This run uses the IHP SG13G2 PDK with a modified .lib file. The gates' delay, capacitance and power values were changed, so the results differ from those of the original IHP SG13G2. The other PDK files (.lef, .gds, wire RC) are unchanged.

**src/rtl/lsu_ctrl_if.sv**
```systemverilog
// CPU request/response and data-memory bus for the load/store unit.
// slave = the LSU side, master = the CPU / memory environment side.
interface lsu_ctrl_if;
  logic        req_valid;
  logic        req_ready;
  logic        req_write;
  logic [1:0]  req_size;
  logic        req_unsigned;
  logic [31:0] req_addr;
  logic [31:0] req_wdata;

  logic        resp_valid;
  logic [31:0] resp_rdata;
  logic        resp_err;

  logic [31:0] mem_addr;
  logic [31:0] mem_wdata;
  logic        mem_write;
  logic        mem_read;
  logic [31:0] mem_rdata;

  modport slave (
    input  req_valid, req_write, req_size, req_unsigned, req_addr, req_wdata, mem_rdata,
    output req_ready, resp_valid, resp_rdata, resp_err, mem_addr, mem_wdata, mem_write, mem_read
  );

  modport master (
    output req_valid, req_write, req_size, req_unsigned, req_addr, req_wdata, mem_rdata,
    input  req_ready, resp_valid, resp_rdata, resp_err, mem_addr, mem_wdata, mem_write, mem_read
  );
endinterface

```
**src/rtl/lsu_ctrl.sv**
```systemverilog
// Big-endian load/store unit: sub-word loads with extension, sub-word stores via read-modify-write.
// Define LSU_MISALIGN_TRAP_EN to reject misaligned accesses; otherwise low address bits are forced aligned.
module lsu_ctrl #(
  parameter int unsigned MEM_WORDS = 256
) (
  input logic       clk,
  input logic       reset,
  lsu_ctrl_if.slave bus
);
  localparam logic [31:0] MEM_WORDS_W = 32'(MEM_WORDS);
  localparam logic [1:0]  SZ_BYTE     = 2'b00;
  localparam logic [1:0]  SZ_HALF     = 2'b01;
  localparam logic [1:0]  SZ_WORD     = 2'b10;
  localparam logic [1:0]  SZ_RSVD     = 2'b11;

  typedef enum logic [2:0] {IDLE, RD, RMW_RD, WR, RESP} state_t;

  state_t      state;
  logic [1:0]  size_q;
  logic [1:0]  off_q;
  logic        uns_q;
  logic [15:0] wdata_q;

  logic        misaligned;
  logic        req_err;
  logic [1:0]  req_off;
  logic [7:0]  rd_byte;
  logic [15:0] rd_half;
  logic [31:0] load_data;
  logic [31:0] merge_data;

  // Request decode: error classification and the aligned lane offset.
  always_comb begin
    misaligned = 1'b0;
`ifdef LSU_MISALIGN_TRAP_EN
    misaligned = ((bus.req_size == SZ_HALF) && bus.req_addr[0]) ||
                 ((bus.req_size == SZ_WORD) && (bus.req_addr[1:0] != 2'b00));
`endif
    req_err = (bus.req_size == SZ_RSVD) ||
              ({2'b00, bus.req_addr[31:2]} >= MEM_WORDS_W) ||
              misaligned;
    case (bus.req_size)
      SZ_BYTE: req_off = bus.req_addr[1:0];
      SZ_HALF: req_off = {bus.req_addr[1], 1'b0};
      default: req_off = 2'b00;
    endcase
  end

  // Lane select on the live read word; offset 0 is the most significant lane.
  always_comb begin
    case (off_q)
      2'b00:   rd_byte = bus.mem_rdata[31:24];
      2'b01:   rd_byte = bus.mem_rdata[23:16];
      2'b10:   rd_byte = bus.mem_rdata[15:8];
      default: rd_byte = bus.mem_rdata[7:0];
    endcase
    rd_half = off_q[1] ? bus.mem_rdata[15:0] : bus.mem_rdata[31:16];

    case (size_q)
      SZ_BYTE: load_data = uns_q ? {24'h0, rd_byte} : {{24{rd_byte[7]}}, rd_byte};
      SZ_HALF: load_data = uns_q ? {16'h0, rd_half} : {{16{rd_half[15]}}, rd_half};
      default: load_data = bus.mem_rdata;
    endcase

    merge_data = bus.mem_rdata;
    if (size_q == SZ_BYTE) begin
      case (off_q)
        2'b00:   merge_data[31:24] = wdata_q[7:0];
        2'b01:   merge_data[23:16] = wdata_q[7:0];
        2'b10:   merge_data[15:8]  = wdata_q[7:0];
        default: merge_data[7:0]   = wdata_q[7:0];
      endcase
    end else if (off_q[1]) begin
      merge_data[15:0] = wdata_q;
    end else begin
      merge_data[31:16] = wdata_q;
    end
  end

  // Control FSM; every bus output is a register updated on state transitions.
  always_ff @(posedge clk) begin
    if (reset) begin
      state          <= IDLE;
      size_q         <= SZ_BYTE;
      off_q          <= 2'b00;
      uns_q          <= 1'b0;
      wdata_q        <= 16'h0;
      bus.req_ready  <= 1'b1;
      bus.resp_valid <= 1'b0;
      bus.resp_err   <= 1'b0;
      bus.resp_rdata <= 32'h0;
      bus.mem_addr   <= 32'h0;
      bus.mem_wdata  <= 32'h0;
      bus.mem_write  <= 1'b0;
      bus.mem_read   <= 1'b0;
    end else begin
      case (state)
        IDLE: begin
          if (bus.req_valid) begin
            size_q        <= bus.req_size;
            off_q         <= req_off;
            uns_q         <= bus.req_unsigned;
            wdata_q       <= bus.req_wdata[15:0];
            bus.req_ready <= 1'b0;
            if (req_err) begin
              state          <= RESP;
              bus.resp_valid <= 1'b1;
              bus.resp_err   <= 1'b1;
              bus.resp_rdata <= 32'h0;
            end else begin
              bus.mem_addr <= {bus.req_addr[31:2], 2'b00};
              if (!bus.req_write) begin
                state        <= RD;
                bus.mem_read <= 1'b1;
              end else if (bus.req_size == SZ_WORD) begin
                state         <= WR;
                bus.mem_write <= 1'b1;
                bus.mem_wdata <= bus.req_wdata;
              end else begin
                state        <= RMW_RD;
                bus.mem_read <= 1'b1;
              end
            end
          end
        end
        RD: begin
          state          <= RESP;
          bus.mem_read   <= 1'b0;
          bus.resp_valid <= 1'b1;
          bus.resp_rdata <= load_data;
        end
        RMW_RD: begin
          state         <= WR;
          bus.mem_read  <= 1'b0;
          bus.mem_write <= 1'b1;
          bus.mem_wdata <= merge_data;
        end
        WR: begin
          state          <= RESP;
          bus.mem_write  <= 1'b0;
          bus.resp_valid <= 1'b1;
          bus.resp_rdata <= 32'h0;
        end
        RESP: begin
          state          <= IDLE;
          bus.req_ready  <= 1'b1;
          bus.resp_valid <= 1'b0;
          bus.resp_err   <= 1'b0;
          bus.resp_rdata <= 32'h0;
        end
        default: begin
          state          <= IDLE;
          bus.req_ready  <= 1'b1;
          bus.resp_valid <= 1'b0;
          bus.resp_err   <= 1'b0;
          bus.mem_write  <= 1'b0;
          bus.mem_read   <= 1'b0;
        end
      endcase
    end
  end
endmodule

```
**src/flat_wrapper.sv**
```systemverilog
// flat-port wrapper written by rule: the top's interface ports become plain ports
module lsu_ctrl_flat 
#(
  parameter int unsigned MEM_WORDS = 256
)
  (clk, reset, bus_req_valid, bus_req_write, bus_req_size, bus_req_unsigned, bus_req_addr, bus_req_wdata, bus_mem_rdata, bus_req_ready, bus_resp_valid, bus_resp_rdata, bus_resp_err, bus_mem_addr, bus_mem_wdata, bus_mem_write, bus_mem_read);
  lsu_ctrl_if bus_i ();
  input logic clk;
  input logic reset;
  input wire logic [$bits(bus_i.req_valid)-1:0] bus_req_valid;
  input wire logic [$bits(bus_i.req_write)-1:0] bus_req_write;
  input wire logic [$bits(bus_i.req_size)-1:0] bus_req_size;
  input wire logic [$bits(bus_i.req_unsigned)-1:0] bus_req_unsigned;
  input wire logic [$bits(bus_i.req_addr)-1:0] bus_req_addr;
  input wire logic [$bits(bus_i.req_wdata)-1:0] bus_req_wdata;
  input wire logic [$bits(bus_i.mem_rdata)-1:0] bus_mem_rdata;
  output wire logic [$bits(bus_i.req_ready)-1:0] bus_req_ready;
  output wire logic [$bits(bus_i.resp_valid)-1:0] bus_resp_valid;
  output wire logic [$bits(bus_i.resp_rdata)-1:0] bus_resp_rdata;
  output wire logic [$bits(bus_i.resp_err)-1:0] bus_resp_err;
  output wire logic [$bits(bus_i.mem_addr)-1:0] bus_mem_addr;
  output wire logic [$bits(bus_i.mem_wdata)-1:0] bus_mem_wdata;
  output wire logic [$bits(bus_i.mem_write)-1:0] bus_mem_write;
  output wire logic [$bits(bus_i.mem_read)-1:0] bus_mem_read;
  assign bus_i.req_valid = bus_req_valid;
  assign bus_i.req_write = bus_req_write;
  assign bus_i.req_size = bus_req_size;
  assign bus_i.req_unsigned = bus_req_unsigned;
  assign bus_i.req_addr = bus_req_addr;
  assign bus_i.req_wdata = bus_req_wdata;
  assign bus_i.mem_rdata = bus_mem_rdata;
  assign bus_req_ready = bus_i.req_ready;
  assign bus_resp_valid = bus_i.resp_valid;
  assign bus_resp_rdata = bus_i.resp_rdata;
  assign bus_resp_err = bus_i.resp_err;
  assign bus_mem_addr = bus_i.mem_addr;
  assign bus_mem_wdata = bus_i.mem_wdata;
  assign bus_mem_write = bus_i.mem_write;
  assign bus_mem_read = bus_i.mem_read;
  lsu_ctrl #(.MEM_WORDS(MEM_WORDS)) u_core (.clk(clk), .reset(reset), .bus(bus_i));
endmodule
```
**config.mk**
```make
export PLATFORM = ihp-sg13g2
export DESIGN_NAME = lsu_ctrl_flat
export DESIGN_NICKNAME = d
export VERILOG_FILES = /design/src/rtl/lsu_ctrl_if.sv /design/src/rtl/lsu_ctrl.sv /design/src/flat_wrapper.sv
export SDC_FILE = /design/constraint.sdc
export NUM_CORES = 1
export LEC_CHECK = 0
export ABC_AREA = 1
export BUFFER_PORTS_ARGS = -buffer_cell sg13g2_buf_2
export CELL_PAD_IN_SITES_DETAIL_PLACEMENT = 0
export CELL_PAD_IN_SITES_GLOBAL_PLACEMENT = 1
export CORE_MARGIN = 35
export CORE_UTILIZATION = 37
export CTS_CLUSTER_SIZE = 7
export DETAILED_ROUTE_END_ITERATION = 6
export LIB_FILES = /design/modified/sg13g2_stdcell_typ_1p20V_25C.lib
export PLACE_DENSITY_LB_ADDON = 0.15
export SLEW_MARGIN = 40
export SYNTH_ARGS = -nofsm -noshare
export SYNTH_HDL_FRONTEND = slang
export SYNTH_SLANG_ARGS = --single-unit
export TNS_END_PERCENT = 100
```
**constraint.sdc**
```tcl
create_clock -name clk -period 0.8 [get_ports clk]
set_input_delay 0.12 -clock clk [delete_from_list [all_inputs] [get_ports clk]]
set_output_delay 0.12 -clock clk [all_outputs]
set_load 0.02 [all_outputs]
```
**ihp-sg13g2_excerpts/config.mk**
```make
# From ihp-sg13g2/config.mk (excerpt)
# A value set with ?= is a default, which the design's own settings replace.
export DONT_USE_CELLS += \
sg13g2_lgcp_1 \
sg13g2_sighold \
sg13g2_slgcp_1 \
sg13g2_dfrbp_2
export CORE_MARGIN ?= 17.5
export PLACE_DENSITY ?= 0.65
export MIN_ROUTING_LAYER    ?= Metal2
export MAX_ROUTING_LAYER    ?= Metal5
```
**ihp-sg13g2_excerpts/tech.lef**
```lef
# From ihp-sg13g2/lef/sg13g2_tech.lef (excerpt)
LAYER Metal1
  TYPE ROUTING ;
  DIRECTION HORIZONTAL ;
  PITCH 0.42 ;
  WIDTH 0.16 ;
END Metal1
LAYER Metal2
  TYPE ROUTING ;
  DIRECTION VERTICAL ;
  PITCH 0.48 ;
  WIDTH 0.20 ;
END Metal2
LAYER Metal3
  TYPE ROUTING ;
  DIRECTION HORIZONTAL ;
  PITCH 0.42 ;
  WIDTH 0.20 ;
END Metal3
LAYER Metal4
  TYPE ROUTING ;
  DIRECTION VERTICAL ;
  PITCH 0.48 ;
  WIDTH 0.20 ;
END Metal4
LAYER Metal5
  TYPE ROUTING ;
  DIRECTION HORIZONTAL ;
  PITCH 0.42 ;
  WIDTH 0.20 ;
END Metal5
# From ihp-sg13g2/lef/sg13g2_stdcell.lef (excerpt)
SITE CoreSite
  CLASS CORE ;
  SIZE 0.48 BY 3.78 ;
END CoreSite
```
**ihp-sg13g2_excerpts/setRC.tcl**
```tcl
# From ihp-sg13g2/setRC.tcl (excerpt)
# kohm/um and pF/um, for estimates until the routed wires are extracted.
set_layer_rc -layer Metal2 -resistance 2.53519E-03 -capacitance 1.69121E-04
set_layer_rc -layer Metal3 -resistance 1.54329E-03 -capacitance 1.82832E-04
set_layer_rc -layer Metal4 -resistance 6.31424E-04 -capacitance 1.66454E-04
set_layer_rc -layer Metal5 -resistance 6.84051E-04 -capacitance 8.57431E-05
set_wire_rc -signal -resistance 2.07259E-03 -capacitance 1.73072E-04
set_wire_rc -clock -resistance 2.48603E-03 -capacitance 1.44812E-04
```
**ihp-sg13g2_excerpts/modified/cells.lib**
```liberty
/* modified .lib: these are not the original PDK's values */
/* Excerpt of the modified library that the flow read. Cells: for some kinds of gate, the type with
   the most total area after synthesis. Some cells of the worst setup path after synthesis are
   included. Delay tables are given for some arcs of that path, cut to the rows and columns near its
   slews and loads. Where several tables fit an arc's edges, the slowest sets its delay; tables that
   set no delay on this path are left out. Further tables are examples, with their first few index
   points only. Other cells, attributes and tables are omitted. */
/* /design/modified/sg13g2_stdcell_typ_1p20V_25C.lib (modified) */
library (sg13g2_stdcell_typ_1p20V_25C) {
  delay_model : table_lookup;
  capacitive_load_unit (1,pf);
  leakage_power_unit : "1pW";
  time_unit : "1ns";
  voltage_unit : "1V";
  input_threshold_pct_fall : 50;
  input_threshold_pct_rise : 50;
  nom_voltage : 1.2;
  output_threshold_pct_fall : 50;
  output_threshold_pct_rise : 50;
  slew_lower_threshold_pct_fall : 20;
  slew_lower_threshold_pct_rise : 20;
  slew_upper_threshold_pct_fall : 80;
  slew_upper_threshold_pct_rise : 80;
  power_lut_template (POWER_7x7ds1) {
    variable_1 : input_transition_time;
    variable_2 : total_output_net_capacitance;
  }
  lu_table_template (TIMING_DELAY_7x7ds1) {
    variable_1 : input_net_transition;
    variable_2 : total_output_net_capacitance;
  }
  power_lut_template (passive_POWER_7x1ds1) {
    variable_1 : input_transition_time;
  }
  cell (sg13g2_a21oi_1) {
    area : 9.072;
    cell_leakage_power : 255.284;
    pin (Y) {
      direction : "output";
      function : "!((A1*A2)+B1)";
    }
    pin (A1) {
      direction : "input";
      capacitance : 0.00295364;
      rise_capacitance : 0.0029262;
      fall_capacitance : 0.00298108;
    }
    pin (A2) {
      direction : "input";
      capacitance : 0.0029885;
      rise_capacitance : 0.0030339;
      fall_capacitance : 0.0029431;
    }
    pin (B1) {
      direction : "input";
      capacitance : 0.00282072;
      rise_capacitance : 0.00288982;
      fall_capacitance : 0.00275163;
    }
  }
  cell (sg13g2_a21oi_2) {
    area : 14.5152;
    pin (Y) {
      direction : "output";
      function : "!((A1*A2)+B1)";
      timing () {
        related_pin : "A1";
        timing_sense : negative_unate;
        timing_type : combinational;
        cell_rise (TIMING_DELAY_7x7ds1) {
          index_1 ("0.0186, 0.0966");
          index_2 ("0.001, 0.0468");
          values ( \
            "0.039701, 0.166024", \
            "0.062587, 0.19613" \
          );
        }
      }
    }
    pin (A1) {
      direction : "input";
      capacitance : 0.00569678;
      rise_capacitance : 0.00564295;
      fall_capacitance : 0.0057506;
    }
    pin (A2) {
      direction : "input";
      capacitance : 0.00595867;
      rise_capacitance : 0.00604793;
      fall_capacitance : 0.00586942;
    }
    pin (B1) {
      direction : "input";
      capacitance : 0.00552731;
      rise_capacitance : 0.00566602;
      fall_capacitance : 0.00538859;
    }
  }
  cell (sg13g2_and2_1) {
    area : 9.072;
    cell_leakage_power : 269.716;
    pin (X) {
      direction : "output";
      function : "(A*B)";
      timing () {
        related_pin : "A";
        timing_sense : positive_unate;
        timing_type : combinational;
        cell_rise (TIMING_DELAY_7x7ds1) {
          index_1 ("0.0186, 0.0966, 0.174");
          index_2 ("0.001, 0.0234");
          values ( \
            "0.0570158, 0.116171", \
            "0.084699, 0.144691", \
            "0.102865, 0.163568" \
          );
        }
      }
    }
    pin (A) {
      direction : "input";
      capacitance : 0.0020849;
      rise_capacitance : 0.00208638;
      fall_capacitance : 0.00208341;
    }
    pin (B) {
      direction : "input";
      capacitance : 0.00207962;
      rise_capacitance : 0.00212339;
      fall_capacitance : 0.00203585;
    }
  }
  cell (sg13g2_buf_1) {
    area : 7.2576;
    cell_leakage_power : 176.507;
    pin (X) {
      direction : "output";
      function : "A";
    }
    pin (A) {
      direction : "input";
      capacitance : 0.00181071;
      rise_capacitance : 0.00183418;
      fall_capacitance : 0.00178724;
    }
  }
  cell (sg13g2_buf_8) {
    area : 23.5872;
    pin (X) {
      direction : "output";
      function : "A";
      timing () {
        related_pin : "A";
        timing_sense : positive_unate;
        timing_type : combinational;
        cell_rise (TIMING_DELAY_7x7ds1) {
          index_1 ("0.0186, 0.0966, 0.174, 0.3294");
          index_2 ("0.001, 0.1872");
          values ( \
            "0.0324048, 0.0746524", \
            "0.0543335, 0.0972631", \
            "0.0686001, 0.112668", \
            "0.0892295, 0.135886" \
          );
        }
      }
    }
    pin (A) {
      direction : "input";
      capacitance : 0.00685262;
      rise_capacitance : 0.00696708;
      fall_capacitance : 0.00673818;
    }
  }
  cell (sg13g2_dfrbpq_1) {
    area : 48.9888;
    cell_leakage_power : 633.04;
    pin (Q) {
      direction : "output";
      function : "IQ";
      timing () {
        related_pin : "CLK";
        timing_sense : non_unate;
        timing_type : rising_edge;
        cell_fall (TIMING_DELAY_7x7ds1) {
          index_1 ("0.0186, 0.0966, 0.174");
          index_2 ("0.001, 0.0234");
          values ( \
            "0.120342, 0.163112", \
            "0.149677, 0.192545", \
            "0.169398, 0.212243" \
          );
        }
      }
    }
    pin (CLK) {
      direction : "input";
      capacitance : 0.00282507;
      rise_capacitance : 0.00302874;
      fall_capacitance : 0.00258746;
      internal_power () {
        rise_power (passive_POWER_7x1ds1) {
          index_1 ("0.0186, 0.0966");
          values ( \
            "0.0203261, 0.0196153" \
          );
        }
      }
    }
    pin (D) {
      direction : "input";
      capacitance : 0.00144801;
      rise_capacitance : 0.00143772;
      fall_capacitance : 0.00145831;
    }
    pin (RESET_B) {
      direction : "input";
      capacitance : 0.00518839;
      rise_capacitance : 0.00519852;
      fall_capacitance : 0.00517995;
    }
    ff (IQ,IQN) {
      clear : "RESET_B'";
      clocked_on : "CLK";
      next_state : "D";
    }
  }
  cell (sg13g2_inv_1) {
    area : 5.4432;
    cell_leakage_power : 93.2447;
    pin (Y) {
      direction : "output";
      function : "!(A)";
      internal_power () {
        related_pin : "A";
        rise_power (POWER_7x7ds1) {
          index_1 ("0.0186, 0.0966, 0.174");
          index_2 ("0.001, 0.0234");
          values ( \
            "0.00180686, 0.00232351", \
            "0.00180632, 0.00203591", \
            "0.00202467, 0.00196963" \
          );
        }
      }
    }
    pin (A) {
      direction : "input";
      capacitance : 0.00229396;
      rise_capacitance : 0.00233536;
      fall_capacitance : 0.00225257;
    }
  }
  cell (sg13g2_inv_2) {
    area : 7.2576;
    pin (Y) {
      direction : "output";
      function : "!(A)";
      timing () {
        related_pin : "A";
        timing_sense : negative_unate;
        timing_type : combinational;
        cell_rise (TIMING_DELAY_7x7ds1) {
          index_1 ("0.0186, 0.0966");
          index_2 ("0.001, 0.0468, 0.078");
          values ( \
            "0.0173453, 0.081773, 0.123723", \
            "0.0326536, 0.122915, 0.166546" \
          );
        }
      }
    }
    pin (A) {
      direction : "input";
      capacitance : 0.0045399;
      rise_capacitance : 0.00462112;
      fall_capacitance : 0.00445868;
    }
  }
  cell (sg13g2_nand2_1) {
    area : 7.2576;
    cell_leakage_power : 90.9951;
    pin (Y) {
      direction : "output";
      function : "!(A*B)";
    }
    pin (A) {
      direction : "input";
      capacitance : 0.00271277;
      rise_capacitance : 0.00275198;
      fall_capacitance : 0.00267357;
    }
    pin (B) {
      direction : "input";
      capacitance : 0.00279943;
      rise_capacitance : 0.00291027;
      fall_capacitance : 0.00268859;
    }
  }
  cell (sg13g2_nand2_2) {
    area : 10.8864;
    pin (Y) {
      direction : "output";
      function : "!(A*B)";
      timing () {
        related_pin : "B";
        timing_sense : negative_unate;
        timing_type : combinational;
        cell_fall (TIMING_DELAY_7x7ds1) {
          index_1 ("0.0186, 0.0966");
          index_2 ("0.001, 0.0468");
          values ( \
            "0.0268318, 0.106548", \
            "0.0458844, 0.136122" \
          );
        }
      }
    }
    pin (A) {
      direction : "input";
      capacitance : 0.00525612;
      rise_capacitance : 0.00534317;
      fall_capacitance : 0.00516909;
    }
    pin (B) {
      direction : "input";
      capacitance : 0.00537034;
      rise_capacitance : 0.00559517;
      fall_capacitance : 0.00514551;
    }
  }
  cell (sg13g2_nor2_1) {
    area : 7.2576;
    cell_leakage_power : 193.212;
    pin (Y) {
      direction : "output";
      function : "!(A+B)";
      timing () {
        related_pin : "A";
        timing_sense : negative_unate;
        timing_type : combinational;
        cell_rise (TIMING_DELAY_7x7ds1) {
          index_1 ("0.0186, 0.0966");
          index_2 ("0.001, 0.0234, 0.039");
          values ( \
            "0.0385921, 0.159084, 0.24168", \
            "0.0603618, 0.187717, 0.270591" \
          );
        }
      }
    }
    pin (A) {
      direction : "input";
      capacitance : 0.00319271;
      rise_capacitance : 0.00316279;
      fall_capacitance : 0.00322264;
    }
    pin (B) {
      direction : "input";
      capacitance : 0.00306501;
      rise_capacitance : 0.00314241;
      fall_capacitance : 0.00298761;
    }
  }
  cell (sg13g2_o21ai_1) {
    area : 9.072;
    cell_leakage_power : 189.96;
    pin (Y) {
      direction : "output";
      function : "!((A1+A2)*B1)";
      timing () {
        related_pin : "B1";
        timing_sense : negative_unate;
        timing_type : combinational;
        when : "(!A1 * A2)";
        cell_fall (TIMING_DELAY_7x7ds1) {
          index_1 ("0.0186, 0.0966");
          index_2 ("0.001, 0.0234, 0.039");
          values ( \
            "0.0189301, 0.077761, 0.117605", \
            "0.0318176, 0.102241, 0.142684" \
          );
        }
      }
      internal_power () {
        related_pin : "B1";
        rise_power (POWER_7x7ds1) {
          index_1 ("0.0186, 0.0966, 0.174");
          index_2 ("0.001, 0.0234");
          values ( \
            "0.00238207, 0.00310443", \
            "0.00216635, 0.00277245", \
            "0.00237491, 0.00256898" \
          );
        }
      }
    }
    pin (A1) {
      direction : "input";
      capacitance : 0.00330412;
      rise_capacitance : 0.0033949;
      fall_capacitance : 0.00321334;
    }
    pin (A2) {
      direction : "input";
      capacitance : 0.00327379;
      rise_capacitance : 0.00345699;
      fall_capacitance : 0.00309059;
    }
    pin (B1) {
      direction : "input";
      capacitance : 0.00314544;
      rise_capacitance : 0.00323363;
      fall_capacitance : 0.00305725;
    }
  }
  cell (sg13g2_tiehi) {
    area : 7.2576;
    cell_leakage_power : 126.584;
    pin (L_HI) {
      direction : "output";
      function : "1";
    }
  }
}
```
(results with the modified .lib)
## Cells and area after synthesis, for the excerpt's cell types

Instances and area:

| cell | number | area of all instances (um^2) |
|---|---|---|
| dfrbpq_1 | 123 | 6025.6 |
| o21ai_1 | 245 | 2222.6 |
| inv_1 | 246 | 1339.0 |
| nand2_1 | 164 | 1190.2 |
| a21oi_1 | 51 | 462.7 |
| nor2_1 | 44 | 319.3 |
| buf_1 | 35 | 254.0 |
| nand2_2 | 16 | 174.2 |
| inv_2 | 16 | 116.1 |
| buf_8 | 4 | 94.3 |
| and2_1 | 2 | 18.1 |
| a21oi_2 | 1 | 14.5 |
| tiehi | 1 | 7.3 |
| other types (14) | 131 | 1324.5 |
| all cells | 1079 | 13562.6 |

## Cell delays on the worst setup path before layout

No wires, ideal clock.

- Kind: reg2reg
- Launch clock arrival: 0.0000 ns

Arcs:

| cell | arc | edges | input transition (ns) | output load (pF) | cell delay (ns) |
|---|---|---|---|---|---|
| dfrbpq_1 | CLK -> Q | rise -> fall | 0.0000 | 0.0134 | 0.1370 |
| buf_16 | A -> X | fall -> fall | 0.0391 | 0.0422 | 0.0465 |
| inv_16 | A -> Y | fall -> rise | 0.0142 | 0.0174 | 0.0205 |
| nand2_2 | A -> Y | rise -> fall | 0.0125 | 0.0376 | 0.0843 |
| inv_8 | A -> Y | fall -> rise | 0.0963 | 0.0258 | 0.0416 |
| o21ai_1 | B1 -> Y | rise -> fall | 0.0332 | 0.0045 | 0.0308 |
| inv_2 | A -> Y | fall -> rise | 0.0275 | 0.0056 | 0.0259 |
| nand2_2 | B -> Y | rise -> fall | 0.0201 | 0.0137 | 0.0494 |
| a21oi_2 | A1 -> Y | fall -> rise | 0.0468 | 0.0277 | 0.1232 |
| buf_8 | A -> X | rise -> rise | 0.1318 | 0.0346 | 0.0686 |
| o21ai_1 | A2 -> Y | rise -> fall | 0.0206 | 0.0031 | 0.0301 |
| o21ai_1 | B1 -> Y | fall -> rise | 0.0260 | 0.0053 | 0.0272 |
| nand2_2 | A -> Y | rise -> fall | 0.0555 | 0.0045 | 0.0368 |
| inv_2 | A -> Y | fall -> rise | 0.0266 | 0.0014 | 0.0196 |

- Arrival: 0.7415 ns
- Required time: 0.7118 ns
- Setup slack: -0.0297 ns

(results with the modified .lib)
==> results.md <==
- Status: complete, but fails checks
- Violated checks: max-fanout violations, negative setup slack
- Die Ht: 261.5 µm
- Iter 0 DRT Violations: 337
- Antenna Nets Post-Route: 0
- Dpl hpwl: 34470 µm
- Tapcells: 0
- CP Capture Type: register
- Placer Congestion: 0.5330
- CTS root buf: buf_8
- Type of the most critical hold path: input pin to register
- Number of warnings issued by yosys: 1
- Setup Viol. Count Final: 87
- Metal4 wire length: 1207 µm
- Worst-path cell chain: buf_2 > o21ai_1 > nand2_1 > nor2_2 > nand4_1 > buf_4 > buf_2 > buf_8 > nand2_1 > nor2b_2
- H-tree depth: 5
- RSZ-0062 raised after global routing: yes
- Worst vdd ir: 33660 µV
- Overall Global Routing Usage: 7.857%
- I/O pins: 204
- Yosys cell types: 27
- Static leakage: roughly 2100 nW
- Final Util: between 50% and 60%
- Setup TNS: -2.793 ns
- Mean post-synth cell area: about 13 µm²
- CTS tree: built
- Cell area after layout: 0.02057 mm²
- Tcrit/Tclk final: 108.9%
- Crit-path max FO: 6
- Drt wl/cell: 25.15 µm
- Drt total wl: between 40000 and 50000 µm
- Share of layout cells above drive strength 1: 29.55%
- Initial antenna violation count: 0
- Global-route wire length before repair: 60260 µm
- Clock buffer count from CTS: 49
- Wl on Metal2: between 20000 and 25000 µm
- Non-Filler Instances: 1655
- Cell count after synthesis: between 1000 and 1500
- CP arrival: ~0.96 ns
- Total number of vias: 8201
- Combinational Power Share: 11.2%
- Die Area: between 0.06 and 0.07 mm²
- Vias in the first global route: 8474
- Fin nets: 1754
- Switching power: 3.845 mW
- Worst Skew: 0.006040 ns
- WL Metal3: 18590 µm
- Clk pwr share: 40.3%
- Setup WS pre-CTS: -0.1801 ns
- Max cap viols: 0
- Final worst slack: -0.07105 ns
- Crit path largest cell delay: 0.14 ns
- DR top layer: Metal5
- Final hold vios: 0
- Clock tree buffer depth: 3
- Area growth syn-to-layout: 51.68%
- FMAX: about 1.1 GHz
- Worst setup SP type: register
- Largest net degree at the start of global routing: 17
- Seq pwr share: just under 50%
- GR Overflow Total: 0
- Switching part of the total: between 10% and 20%
- Cell Pwr Density: between 1500 and 2000 mW/mm²
- #FFs+latches synth: around 120
- Slowest CP cell: dfrbpq_2
- # hold bufs at CTS: 0
- Worst slew margin: 94.87%
- Cell row count: 49
- Die width: 261.5 µm
- Max-fanout violation count: 1
- Diodes inserted: 0
- Worst-skew pair later-pin latency: 0.18 ns
- Slew Limit Fails: 0
- Fill cell count: 2096
- Vias per std cell: approximately 5.0
- Internal cell power: 29.13 mW
- Pre-antenna DRT Iters: 5
- Req. time, crit path: 0.89 ns
- Sequential element share of the synthesized area: between 40% and 50%
- Placed Cells: 1567
- Kind of critical path: register to register
- Multi-input gate area: about 0.0056 mm²
- Cell area after synthesis: 0.01356 mm²
- Slew @ Worst Pin: 0.1285 ns
- Clock Sinks: 123
- Placed Area: 0.01741 mm²
- Post-route DRC violation count: 0
- Fin crit period: between 0.8 and 0.9 ns
- PortBufs: roughly 200
- FF+latch area: roughly 0.0060 mm²
- Placeable Area: between 0.03 and 0.04 mm²
- Starting Density: 38.33%
- Clock transition at path regs: around 0.010 ns
-- sequential cells by signal, summed over array words and instances (netlist names) --
signal                 cells
u_core.state               3
u_core.bus.mem_wdata      32
u_core.uns_q               1
u_core.bus.resp_err        1
u_core.off_q               2
u_core.bus.mem_read        1
u_core.wdata_q            16
u_core.bus.req_ready       1
u_core.bus.mem_write       1
u_core.size_q              2
u_core.bus.resp_valid      1
u_core.bus.resp_rdata     32
u_core.bus.mem_addr       30
-- cell type report --
cell class | instances | area share [%]
Timing Repair Buffer | 464 | 23.64
Clock buffer | 55 | 7.700
Multi-Input combinational cell | 622 | 27.27
Tie cell | 125 | 4.410
Inverter | 266 | 7.656
Sequential cell | 123 | 29.33
-- path summary, 6_finish.rpt --
check	start	endpoint	slack, ns	cells past startpoint
worst min register to register	u_core.bus.mem_addr[10]	u_core.bus.mem_addr[10]	0.21	2
worst max register to register	u_core.state[2]	u_core.bus.mem_wdata[10]	-0.07	10
worst max-delay path	u_core.state[2]	u_core.bus.mem_wdata[10]	-0.07	10
worst min-delay path	bus_req_addr[8]	u_core.bus.mem_addr[8]	0.06	3
-- cell usage in the layout, fill, tap and decap left out, drive strengths merged --
| cell type | instances |
|---|---|
| tiehi | 123 |
| nor2b | 32 |
| nand2b | 12 |
| inv | 266 |
| nand2 | 180 |
| tielo | 2 |
| and2 | 2 |
| nor3 | 30 |
| o21ai | 245 |
| nand3 | 13 |
| buf | 519 |
| a21oi | 52 |
| nand4 | 4 |
| nor2 | 50 |
| a21o | 2 |
| dfrbpq | 123 |
-- power by group through the flow --
stage | Combinational, mW | Sequential (mW) | Clock [mW]
6_report | 3.69 | 16.0 | 13.3
3_3_place_gp | 2.68 | 16.1 | 0
2_1_floorplan | 1.49 | 16.1 | 0
5_1_grt | 3.96 | 16.0 | 13.7
4_1_cts | 3.15 | 16.0 | 13.4
3_5_place_dp | 2.69 | 16.1 | 0
-- repair_timing --
item | 4_1_cts | 5_1_grt
resized for setup | 102 | 98
pin swaps | 50 | 32
setup buffers | 25 | 18
setup endpoints to repair | 108 | 108
-- metal layers --
layer	global-route usage, %	vias up
Metal1	-	4446
Metal2	19.03	3608
Metal3	12.91	145
Metal4	0.06778	2
Metal5	0	-
-- kinds of logic after synthesis --
family	share of synthesized area, %
flops	44.43
other cells	0.1070
buf+inv	16.20
compound gates	20.09
simple gates	19.17
-- cells in the mapped netlist --
master | number | area (µm²)
inv_8 | 1 | 18.14
tielo | 1 | 7.258
a21oi_1 | 51 | 462.7
nor3_1 | 30 | 272.2
inv_2 | 16 | 116.1
tiehi | 1 | 7.258
nand2b_1 | 12 | 108.9
buf_2 | 19 | 172.4
buf_8 | 4 | 94.35
dfrbpq_1 | 123 | 6026
o21ai_1 | 245 | 2223
and2_1 | 2 | 18.14
nand2_1 | 164 | 1190
inv_1 | 246 | 1339
nor2b_1 | 32 | 290.3
nand2_2 | 16 | 174.2
buf_16 | 1 | 45.36
inv_4 | 2 | 21.77
a21o_1 | 2 | 25.40
inv_16 | 1 | 34.47
buf_1 | 35 | 254.0
a21oi_2 | 1 | 14.52
buf_4 | 7 | 101.6
nor2_1 | 44 | 319.3
nor2_2 | 6 | 65.32
nand4_1 | 4 | 43.55
nand3_1 | 13 | 117.9
-- per-stage QoR --
| stage | power, mW | hold WS [ns] |
|---|---|---|
| floorplan | 17.57 | 0.2061 |
| global placement | 18.73 | 0.2087 |
| detailed placement | 18.74 | 0.2110 |
| CTS | 32.52 | 0.04792 |
| global route | 33.71 | 0.04145 |
| finish | 32.97 | 0.06300 |
-- worst max-delay path: cells and delay by family, from the launching register on --
family	cells	cell delay [ns]
flip-flops	1	0.14
AND/OR/NAND/NOR	5	0.35
AO/OA/AOI/OAI	1	0.08
buffers and inverters	4	0.21
Power figures use the tool's default switching activity.
